===== config.mk =====
export PLATFORM = asap7
export DESIGN_NAME = inst_queue
export DESIGN_NICKNAME = d
export VERILOG_FILES = /design/src/rtl/inst_queue.sv
export SDC_FILE = /design/constraint.sdc
export NUM_CORES = 1
export LEC_CHECK = 0
export BUFFER_PORTS_ARGS = -buffer_cell BUFx4_ASAP7_75t_R
export CORE_MARGIN = 1
export CORE_UTILIZATION = 58
export CORNER = TC
export DETAILED_ROUTE_END_ITERATION = 16
export PLACE_DENSITY = 0.79
export SLEW_MARGIN = 20
export SYNTH_ARGS = -nofsm -noshare
export SYNTH_HDL_FRONTEND = slang
export SYNTH_SLANG_ARGS = --single-unit

===== constraint.sdc =====
# times in ps, capacitances in fF
create_clock -name clk -period 620 [get_ports clk]
set_clock_uncertainty 20 [all_clocks]
set_input_delay 124 -clock clk [delete_from_list [all_inputs] [get_ports clk]]
set_output_delay 124 -clock clk [all_outputs]
set_load 5 [all_outputs]

===== src/rtl/inst_queue.sv =====
// rtl/inst_queue.sv - dual-issue instruction queue between fetch and dual decode
//
// Purpose: circular buffer of {inst, pc} entries. Fetch pushes up to two
// instructions per cycle and decode pops up to two per cycle. The two oldest
// entries are presented in program order as slot 0 and slot 1. A flush
// empties the queue in one cycle.
//
// Ports:
//   clk, rst_n            clock, synchronous active-low reset
//   flush                 discard all entries (redirect/mispredict)
//   in_valid[1:0]         fetch slot valid; bit 1 used only with bit 0
//   in_inst0/1, in_pc0/1  fetched instructions and PCs, slot 0 older
//   in_ready              queue can accept two entries this cycle
//   out_valid[1:0]        at least one / at least two entries held
//   out_inst0/1, out_pc0/1 oldest and second-oldest entries, zero when invalid
//   out_take[1:0]         decode pops; bit 1 used only with bit 0
//   count                 current occupancy
module inst_queue #(
  parameter int DEPTH = 8,
  parameter int WIDTH = 32
) (
  input  logic                     clk,
  input  logic                     rst_n,
  input  logic                     flush,
  input  logic [1:0]               in_valid,
  input  logic [WIDTH-1:0]         in_inst0,
  input  logic [WIDTH-1:0]         in_inst1,
  input  logic [WIDTH-1:0]         in_pc0,
  input  logic [WIDTH-1:0]         in_pc1,
  output logic                     in_ready,
  output logic [1:0]               out_valid,
  output logic [WIDTH-1:0]         out_inst0,
  output logic [WIDTH-1:0]         out_inst1,
  output logic [WIDTH-1:0]         out_pc0,
  output logic [WIDTH-1:0]         out_pc1,
  input  logic [1:0]               out_take,
  output logic [$clog2(DEPTH):0]   count
);

  localparam int PW = $clog2(DEPTH);
  localparam int CW = PW + 1;

  logic [PW-1:0]    head_q, head_d;
  logic [PW-1:0]    tail_q, tail_d;
  logic [CW-1:0]    count_q, count_d;
  logic [WIDTH-1:0] inst_q [DEPTH];
  logic [WIDTH-1:0] pc_q   [DEPTH];

  logic [1:0]       enq_n;
  logic [1:0]       deq_n;
  logic [PW-1:0]    head_p1;
  logic [PW-1:0]    tail_p1;

  // Pointers are exactly PW bits wide, so +1 wraps modulo DEPTH for free.
  assign head_p1 = head_q + 1'b1;
  assign tail_p1 = tail_q + 1'b1;

  always_comb begin
    // Ready and valid come from registered occupancy only, so a same-cycle
    // dequeue never raises in_ready and no input reaches an output.
    in_ready     = (count_q <= CW'(DEPTH - 2));
    out_valid[0] = (count_q != '0);
    out_valid[1] = (count_q > CW'(1));

    enq_n = 2'd0;
    if (in_ready && in_valid[0]) begin
      enq_n = in_valid[1] ? 2'd2 : 2'd1;
    end

    deq_n = 2'd0;
    if (out_take[0] && out_valid[0]) begin
      deq_n = (out_take[1] && out_valid[1]) ? 2'd2 : 2'd1;
    end

    if (flush) begin
      head_d  = '0;
      tail_d  = '0;
      count_d = '0;
    end else begin
      head_d  = head_q + PW'(deq_n);
      tail_d  = tail_q + PW'(enq_n);
      count_d = count_q + CW'(enq_n) - CW'(deq_n);
    end

    out_inst0 = out_valid[0] ? inst_q[head_q]  : '0;
    out_pc0   = out_valid[0] ? pc_q[head_q]    : '0;
    out_inst1 = out_valid[1] ? inst_q[head_p1] : '0;
    out_pc1   = out_valid[1] ? pc_q[head_p1]   : '0;

    count = count_q;
  end

  always_ff @(posedge clk) begin
    if (!rst_n) begin
      head_q  <= '0;
      tail_q  <= '0;
      count_q <= '0;
      for (int i = 0; i < DEPTH; i++) begin
        inst_q[i] <= '0;
        pc_q[i]   <= '0;
      end
    end else begin
      head_q  <= head_d;
      tail_q  <= tail_d;
      count_q <= count_d;
      // A flushed enqueue is dropped; stale contents stay but are gated off.
      if (!flush) begin
        if (enq_n != 2'd0) begin
          inst_q[tail_q] <= in_inst0;
          pc_q[tail_q]   <= in_pc0;
        end
        if (enq_n == 2'd2) begin
          inst_q[tail_p1] <= in_inst1;
          pc_q[tail_p1]   <= in_pc1;
        end
      end
    end
  end

endmodule


==> summary.md, run 1 <==
| Metric | Value |
|---|---|
| Root Buffer Master | BUFx8 |
| Worst-margin pin slew | 312 ps |
| Worst-case clock buffer depth | 3 |
| Iter 0 DRT Violations | 1902 |
| Final non-filler cell area | 498 um2 |
| Commonest non-fill, non-tap cell in the layout | OA211x2 |
| Cell Pwr Density | 4710 mW/mm2 |
| Via count | 42400 |
| Core Area | 807 um2 |
| Setup ws final | -35.1 ps |
| Die W | 30.5 um |
| Top-area cell type share of the netlist area | 0.323 |
| Hold_sp | in_pc1[30] |
| Detailed placement HPWL | 8630 um |
| Period utilization | 1.06 |
| Vias in the first global route | 34900 |
| Die area | 930 um2 |
| Ant diodes | 0 |
| Status | finished, violations left |
| Largest net degree at the start of global routing | 178 |
| Max-slew violations | 0 |
| RSZ-0062 raised after global routing | true |
| R2R Setup Slk | 111 ps |
| Netlist area before placement | 471 um2 |
| Relative slew slack | 0.0239 |
| Synthesized flop and latch total | 522 |
| Post-Syn Instances | 3671 |
| CTS sink cnt | 522 |
| Leakage power | 531 nW |
| Setup crit end kind | output port |
| Placed cell areas | 484 um2 |
| Final net count | 3774 |
| GP Congestion | 0.606 |
| Remaining Overflow, GRT | 0 |
| H-Tree Level Count | 1 |
| Seq/Total Area, Yosys | 0.323 |
| Crit Path Class | register to output port |
| Final setup viols | 38 |
| Routed wire length | 15500 um |
| Layout Utilization | 0.618 |
| Post-synthesis cell type count | 36 |
| Hold Buf Count CTS | 0 |
| Fraction of layout cells with a size suffix above 1 | 0.399 |
| Reg2reg end | pc_q[7][12] |
| Hold/Removal Path Class | input pin to register |
| F_max | 1530 MHz |
| Die Y | 30.5 um |
| Post-detailed-route wirelength per cell | 3.96 um |
| GRT Total Usage | 0.189 |
| Initial core utilization | 0.584 |
| CTS tree | done |
| Worst endpoint required time | 476 ps |
| Avg Synthesized Cell Area | 0.128 um2 |
| VDD IR max | 3640 uV |
| Final Hold Viols | 0 |
| Clock Latency Late Sink | 106 ps |
| Worst EP arrival | 511 ps |
| Drc violations | 0 |
| Iteration count of the initial detailed-routing pass | 6 |
| Synthesized Nets | 3810 |
| Max-Cap Viols | 0 |
| Hold Path Depth | 2 |
| Area delta synth->final | 5.82% |
| Post-route antenna net violation count | 0 |
| WHS Endpoint | pc_q[6][30] |
| Global-route wire length before repair | 21700 um |
| Crit Path Max Fanout | 101 |
| Highest-count cells in the layout ignoring fill and taps | OA211x2 (532), DFFHQNx1 (519), INVx1 (408), NAND2x1 (312), BUFx4 (270) |
| Yosys warnings | 1 |
| Fin crit period | 655 ps |
| Reg2Reg Launch Point | tail_q[0] |
| IO Pins | 270 |
| Synth area leaders | DFFHQNx1 (32%), OA211x2 (13%), AO222x2 (9.8%), AO221x1 (6.8%), BUFx2 (6.6%) |
| Failing checks | setup timing |
| Cts bufs inserted | 29 |
| Worst-case reg-to-reg path depth | 6 |
| Number of port buffers | 269 |
| Area leader, netlist | DFFHQNx1 |
| Vias/cell | 10.8 |
| Worst-path clk slew | 23 ps |
| CP Launch Type | register |
| Pre-CTS setup slack | 92.2 ps |
| Site Rows | 105 |
timing repair:
item                       4_1_cts  5_1_grt
setup endpoints to repair        7       70
gates cloned                     0        3
setup buffers                    1        8
pin swaps                        0       32
resized for setup                0        6
through the flow:
stage               hold WS [ps]  power [mW]  cells  setup TNS [ps]
global route                31.7        2.37   3918           -2.92
detailed placement          50.5        1.61   3854               0
global placement            50.6        1.61   3854               0
CTS                         32.2        2.32   3906               0
floorplan                   49.6        1.46   3671               0
finish                      34.3        2.35   3918            -614
layout make-up:
class	instances	area (um2)
clock buffer	44	11.2
tap	263	7.67
clock inverter	7	0.510
fill	4203	308
sequential	522	152
timing repair buffer	373	40.0
inverter	412	18.2
multi-input combinational	2297	268
kinds of logic after synthesis:
family | Yosys count | synth area share
compound gates | 1360 | 0.393
buf+inv | 852 | 0.107
simple gates | 929 | 0.174
flops | 522 | 0.323
fa+ha+maj | 5 | 0.00201
xor+xnor | 3 | 0.00102
power breakdown:
group	internal [mW]	leakage, nW	switching, mW
Sequential	1.03	115	0.0200
Combinational	0.222	399	0.330
Clock	0.379	17.7	0.370
worst max path at each step:
| stage | startpoint | endpoint | slack [ps] | cells past startpoint |
|---|---|---|---|---|
| after floorplan | head_q[1] | out_pc1[11] | 178 | 7 |
| after global placement | rst_n | inst_q[4][21] | 99 | 6 |
| after detailed placement | rst_n | inst_q[4][21] | 92 | 6 |
| after CTS | head_q[0] | out_pc1[23] | 7 | 6 |
| after global routing | head_q[1] | out_pc0[8] | -2 | 6 |
| final | head_q[1] | out_inst1[31] | -35 | 7 |
routing by layer:
metal / global-route usage / vias up / wire length (um)
M1: - / 14000 / -
M2: 0.434 / 22400 / 4380
M3: 0.376 / 5498 / 7200
M4: 0.0707 / 572 / 3360
M5: 0.0386 / 25 / 563
M6: 0.000672 / 0 / 24
M7: 0 / - / 0
critical path, stage by stage (launching register included):
cell	delay (ps)
DFFHQNx3	87
BUFx6f	29
BUFx6f	18
BUFx12f	22
OA211x2	78
AO221x1	32
OA211x2	32
BUFx4	32
registers in the layout (all words and copies together), names as in the netlist:
name and cells:
inst_q 256, head_q 3, tail_q 3, pc_q 256, count 4
cells in the mapped netlist:
library cell  instances
AND2x2               53
AND3x1              229
AND4x1               14
AND4x2                1
AO211x2               1
AO21x1               55
AO221x1             218
AO222x2             263
AO32x1               55
AOI211x1              1
AOI221x1              4
BUFx2               429
BUFx3                 8
BUFx4                 1
BUFx6f                2
DFFHQNx1            522
FAx1                  4
INVx1               412
MAJx2                 1
NAND2x1             314
NAND3x1               1
NOR2x1              120
NOR3x1                1
OA211x2             532
OA21x2               69
OA22x2               50
OA31x2               39
OA33x2               10
OAI21x1              26
OAI22x1              37
OR2x2                 1
OR3x1               188
OR4x1                 4
OR5x1                 3
XNOR2x2               2
XOR2x2                1
Note: power is estimated with default switching activity, not from simulation.
==> run 2: changes to the inputs <==
--- a/constraint.sdc
+++ b/constraint.sdc
@@ -4,3 +4,3 @@
 set_input_delay 124 -clock clk [delete_from_list [all_inputs] [get_ports clk]]
 set_output_delay 124 -clock clk [all_outputs]
-set_load 5 [all_outputs]
+set_load 0.5 [all_outputs]
==> run 2 against run 1 <==
The flow finishes with violations (slew limit, setup timing); non-clock buffer count increased by 11; sequential cell count unchanged; fmax decreased by 15%; cell count is 0.36% higher; first-iteration DRC count rose by 3.9%; via count grew 0.16%; combinational power decreased by 6.5%; core utilization increased by 0.56 points.
==> summary.md, run 2 (same netlist as run 1, synthesis figures left out) <==
| Metric | Value |
|---|---|
| Period utilization | 1.25 (+0.191) |
| Core Area | 807 um2 (unchanged) |
| Setup crit end kind | output port |
| CP Launch Type | register |
| Ant diodes | 0 (unchanged) |
| Crit Path Max Fanout | 128 (+27%) |
| Worst-case reg-to-reg path depth | 6 (unchanged) |
| Wl on M2 | 4410 um (+0.78%) |
| CP startpoint | head_q[0] |
| R2R Setup Slk | 113 ps (+2 ps) |
| Crit Path Class | register to output port |
| Worst-case clock buffer depth | 3 (unchanged) |
| Max-Cap Viols | 0 (unchanged) |
| M3 WL | 7190 um (-0.13%) |
| GRT Total Usage | 0.188 (-0.000685) |
| Cts bufs inserted | 29 (unchanged) |
| Fraction of layout cells with a size suffix above 1 | 0.401 (+0.00229) |
| Sequential share of power | 0.451 (+0.005) |
| Final setup viols | 82 (+120%) |
| Reg2Reg Launch Point | count[1] |
| H-Tree Level Count | 1 (unchanged) |
| F_max | 1290 MHz (-15%) |
| Iter 0 DRT Violations | 1977 (+3.9%) |
| Clock Latency Late Sink | 105 ps (about the same) |
| Root Buffer Master | BUFx8 |
| Failing checks | slew limit, setup timing |
| Iteration count of the initial detailed-routing pass | 5 (-1) |
| Vias in the first global route | 35000 (+0.42%) |
| Detailed placement HPWL | 8630 um (about the same) |
| CTS tree | done |
| Die Y | 30.5 um (unchanged) |
| Combinational power share | 0.222 (-0.013) |
| Status | finished, violations left |
| Worst setup path end | out_inst1[17] |
| VDD IR max | 2820 uV (-23%) |
| Global-route wire length before repair | 21600 um (-0.45%) |
| Largest net degree at the start of global routing | 207 (+16%) |
| Switching Share | 0.292 (-0.0146) |
| Worst-path clk slew | 19 ps (-5 ps) |
| Layout Utilization | 0.623 (+0.00564) |
| Die area | 930 um2 (unchanged) |
| Switching power | 679 uW (-5.7%) |
| Commonest non-fill, non-tap cell in the layout | OA211x2 |
| Routed wire length | 15600 um (+0.46%) |
| Post-detailed-route wirelength per cell | 3.97 um (+0.11%) |
| Smallest hold slack | 33.8 ps (-0.504 ps) |
| Final Hold Viols | 0 (unchanged) |
| IO Pins | 270 (unchanged) |
| Area delta synth->final | 6.79% |
| GP Congestion | 0.598 (-1.4%) |
| Cell Pwr Density | 4620 mW/mm2 (-1.9%) |
| Final net count | 3785 (+0.29%) |
| Fin crit period | 773 ps (+118 ps) |
| Setup ws final | -153 ps (-118 ps) |
| CTS sink cnt | 522 (unchanged) |
| Number of port buffers | 269 (unchanged) |
| Remaining Overflow, GRT | 0 (unchanged) |
| Post-route antenna net violation count | 0 (unchanged) |
| Vias/cell | 10.8 (-0.20%) |
| Worst endpoint required time | 476 ps (about the same) |
| Die W | 30.5 um (unchanged) |
| Hold/Removal Path Class | input pin to register |
| Highest-count cells in the layout ignoring fill and taps | OA211x2 (532), DFFHQNx1 (519), INVx1 (408), NAND2x1 (312), BUFx4 (268) |
| Relative slew slack | -0.443 (-0.467) |
| Max-slew violations | 73 (+73) |
| Worst EP arrival | 629 ps (+118 ps) |
| M4 wire len | 3400 um (+1.1%) |
| Hold Buf Count CTS | 0 (unchanged) |
| Via count | 42500 (+0.16%) |
| Reg2reg end | inst_q[4][13] |
| Worst-margin pin slew | 462 ps (+150 ps) |
| P_int | 1.64 mW (+1.0%) |
| Leakage power | 545 nW (+2.5%) |
| Drc violations | 0 (unchanged) |
| Initial core utilization | 0.584 (unchanged) |
| RSZ-0062 raised after global routing | true |
| Clock Power Share | 0.327 (+0.008) |
| Site Rows | 105 (unchanged) |
-- run 2: changes by cell type in the layout (fill, tap and decap cells not counted), moves of 2 or more --
| cell | before | now |
|---|---|---|
| BUFx12f | 1 | 6 |
| INVx3 | 8 | 5 |
| BUFx10 | 8 | 11 |
| BUFx16f | 28 | 37 |
| BUFx4 | 270 | 268 |
| BUFx4f | 8 | 6 |
| BUFx2 | 2 | 6 |
| BUFx3 | 66 | 64 |
-- run 2: per-layer routing --
| layer | track usage | vias to the layer above | share of wire |
|---|---|---|---|
| M1 | - | 14000 | - |
| M2 | 0.435 | 22400 | 0.28 |
| M3 | 0.374 | 5488 | 0.46 |
| M4 | 0.0679 | 606 | 0.22 |
| M5 | 0.0391 | 28 | 0.036 |
| M6 | 0.000134 | 6 | 0.0015 |
| M7 | 0.000839 | - | 0.00071 |
-- run 2: layout make-up --
| type | count | area (um2) |
|---|---|---|
| clock buffer | 48 | 11.5 |
| timing repair buffer | 384 | 44.2 |
| inverter | 412 | 18.2 |
| fill | 4127 | 304 |
| sequential | 522 | 152 |
| clock inverter | 6 | 0.539 |
| multi-input combinational | 2297 | 268 |
| tap | 263 | 7.67 |
-- run 2: stage by stage --
| step | cell area [um2] | instances | TNS [ps] | setup slack [ps] | total power, mW |
|---|---|---|---|---|---|
| finish | 503 | 3932 | -5347 | -153 | 2.32 |
| global route | 503 | 3932 | -4855 | -140 | 2.35 |
| CTS | 497 | 3910 | 0 | 0.254 | 2.29 |
| detailed placement | 484 | 3856 | 0 | 95.9 | 1.57 |
| global placement | 484 | 3856 | 0 | 100 | 1.57 |
| floorplan | 471 | 3671 | 0 | 190 | 1.41 |
-- run 2: worst min-delay path by stage --
stage / cells past startpoint / from / end
after floorplan: 2 / inst_q[3][13] / inst_q[3][13]
after global placement: 2 / pc_q[3][1] / pc_q[3][1]
after detailed placement: 2 / pc_q[3][6] / pc_q[3][6]
after CTS: 2 / in_inst1[8] / inst_q[6][8]
after global routing: 2 / in_inst1[23] / inst_q[6][23]
final: 2 / in_inst1[8] / inst_q[6][8]
-- run 2: repair_timing --
item                       in CTS  in global routing
resized for setup               6                 26
cloned                          0                 15
pin swaps                       0                 34
setup endpoints to repair      25                 99
setup buffers                   0                  5
-- run 2: critical path, cell delays in order, from the launching register on --
cell      delay [ps]
DFFHQNx3         100
BUFx16f           43
OA211x2          142
AO221x1           35
OA211x2           32
BUFx4             27
-- run 2: power by group through the flow --
stage	Clock, mW	Combinational (mW)	Sequential, mW
after CTS	0.749	0.487	1.05
after global placement	0	0.485	1.08
after detailed placement	0	0.486	1.08
after floorplan	0	0.336	1.08
final	0.760	0.516	1.05
after global routing	0.777	0.526	1.05
==> run 3: changes to the inputs <==
REMOVE_ABC_BUFFERS = 1   (was default)
==> run 3 against run 2 <==
The flow finishes with violations (setup timing); first-iteration DRC count is 4.9% higher; combinational power decreased by 3%; non-clock buffer count is 14 lower; core utilization fell by 0.52 points.
==> summary.md, run 3 (same netlist as run 1, synthesis figures left out) <==
| Metric | Value |
|---|---|
| M3 WL | 6970 um (-3.0%) |
| Slowest stage delay, CP | 84 ps (-58 ps) |
| Worst-case clock buffer depth | 3 (unchanged) |
| Vias/cell | 10.8 (-0.43%) |
| Wl on M2 | 4220 um (-4.3%) |
| Hold Path Depth | 2 (unchanged) |
| DP Cell Count | 3856 (unchanged) |
| Final setup viols | 27 (-67%) |
| Status | finished, violations left |
| Crit Path Class | register to output port |
| Cell Pwr Density | 4630 mW/mm2 (+0.15%) |
| Initial core utilization | 0.584 (unchanged) |
| Area delta synth->final | 5.90% |
| Most Frequent Cell on Critical Path | OA211x2 |
| Setup crit end kind | output port |
| Clock Latency Late Sink | 103 ps (-2 ps) |
| CTS sink cnt | 522 (unchanged) |
| Crit Path Max Fanout | 129 (+0.78%) |
| Root Buffer Master | BUFx8 |
| Core Area | 807 um2 (unchanged) |
| Worst path slowest cell | OA211x2 |
| Routing usage on M2 | 0.428 (-0.00680) |
| GP Congestion | 0.593 (-0.79%) |
| CTS tree | done |
| Site Rows | 105 (unchanged) |
| Failing checks | setup timing |
| Reg2reg end | inst_q[6][6] |
| Layout fillers | 4293 (+4.0%) |
| Max-slew violations | 0 (-100%) |
| F_max | 1520 MHz (+18%) |
| Fin crit period | 658 ps (-116 ps) |
| Worst-margin pin slew | 301 ps (-161 ps) |
| Max-Cap Viols | 0 (unchanged) |
| Pre-CTS setup slack | 107 ps (+10.7 ps) |
| Fraction of layout cells with a size suffix above 1 | 0.398 (-0.00356) |
| Iter 0 DRT Violations | 2073 (+4.9%) |
| Worst-path clk slew | 17 ps (about the same) |
| IO Pins | 270 (unchanged) |
| Final non-filler cell area | 499 um2 (-0.83%) |
| Hold/Removal Path Class | input pin to register |
| Number of port buffers | 269 (unchanged) |
| Commonest non-fill, non-tap cell in the layout | OA211x2 |
| Cts bufs inserted | 29 (unchanged) |
| Placed cell areas | 484 um2 (unchanged) |
| Crit-path cells | BUFx6f > BUFx10 > OA211x2 > AO221x1 > OA211x2 > BUFx4 |
| R2R Setup Slk | 149 ps (+36 ps) |
| CP Launch Type | register |
| Hold_sp | in_pc1[18] |
| H-Tree Level Count | 1 (unchanged) |
| Routed wire length | 15100 um (-3.1%) |
| Drc violations | 0 (unchanged) |
| Reg2Reg Launch Point | count[1] |
| Remaining Overflow, GRT | 0 (unchanged) |
| Setup ws final | -37.8 ps (+116 ps) |
| Non-filler cells in the finished layout | 3912 (-0.51%) |
| WHS Endpoint | pc_q[6][18] |
| Detailed placement HPWL | 8630 um (about the same) |
| Worst endpoint required time | 476 ps (about the same) |
| VDD IR max | 3800 uV (+35%) |
| Highest-count cells in the layout ignoring fill and taps | OA211x2 (532), DFFHQNx1 (519), INVx1 (408), NAND2x1 (313), BUFx4 (272) |
| Global-route wire length before repair | 21300 um (-1.4%) |
| Relative slew slack | 0.0600 (+0.503) |
| Grt peak-use layer | M2 |
| Via count | 42100 (-0.94%) |
| Largest net degree at the start of global routing | 137 (-34%) |
| Die Y | 30.5 um (unchanged) |
| Final Hold Viols | 0 (unchanged) |
| Ant diodes | 0 (unchanged) |
| Vias in the first global route | 34900 (-0.28%) |
| Leakage power | 532 nW (-2.3%) |
| Die area | 930 um2 (unchanged) |
| Routing usage on M3 | 0.366 (-0.00763) |
| Final net count | 3771 (-0.37%) |
| Worst-case reg-to-reg path depth | 5 (-1) |
| GRT Total Usage | 0.184 (-0.00378) |
| Smallest hold slack | 35.8 ps (+2.03 ps) |
| M4 Resource Use GR | 0.0629 (-0.00500) |
| Worst EP arrival | 514 ps (-116 ps) |
| Period utilization | 1.06 (-0.187) |
| Post-route antenna net violation count | 0 (unchanged) |
| M4 wire len | 3310 um (-2.7%) |
| Iteration count of the initial detailed-routing pass | 5 (unchanged) |
| Die W | 30.5 um (unchanged) |
| Setup TNS Final | -501 ps (+4846 ps) |
| Post-detailed-route wirelength per cell | 3.86 um (-2.6%) |
-- run 3: area by class of cell --
cell class	instances	area (um2)	share of cell area
Timing Repair Buffer	370	40.1	0.0805
Clock inverter	2	0.146	0.000292
Sequential cell	522	152	0.305
Clock buffer	46	11.8	0.0237
Tap cell	263	7.67	0.0154
Multi-Input combinational cell	2297	268	0.538
Inverter	412	18.2	0.0364
-- run 3: timing repair --
item,in CTS,in global routing
hold buffers,0,0
setup endpoints to repair,1,66
gates cloned,0,3
pin swaps,0,18
resized for setup,1,10
setup buffers,0,3
-- run 3: worst max path at each step --
stage               from             to  slack, ps  cells past startpoint
6_report       head_q[1]   out_inst1[9]        -38                      6
5_1_grt        head_q[1]   out_inst1[9]        -35                      6
4_1_cts        head_q[2]  out_inst1[15]          1                      7
3_5_place_dp   head_q[2]    out_pc1[19]        107                      7
3_3_place_gp   head_q[2]    out_pc1[19]        109                      7
2_1_floorplan  head_q[1]  out_inst1[13]      -3206                      3
-- run 3: stage by stage --
step,power [mW],util
floorplan,1.56,-
global placement,1.56,0.600
detailed placement,1.57,0.600
CTS,2.28,0.615
global route,2.33,0.618
finish,2.31,0.618
-- run 3: critical path, delay by kind of cell, from the launching register on --
| kind | cells | cell delay [ps] |
|---|---|---|
| compound gates | 3 | 155 |
| buf+inv | 3 | 91 |
| flops | 1 | 76 |
-- run 3: power by group --
part / total, mW / switching (mW) / internal (mW)
Clock: 0.760 / 0.361 / 0.399
Combinational: 0.500 / 0.280 / 0.220
Sequential: 1.05 / 0.0193 / 1.03
Total: 2.31 / 0.660 / 1.65
-- run 3: metal layers --
metal,up-vias,share of wire
M3,5573,0.46
M7,-,0
M4,636,0.22
M2,21900,0.28
M1,14000,-
M5,30,0.039
M6,0,0.0017
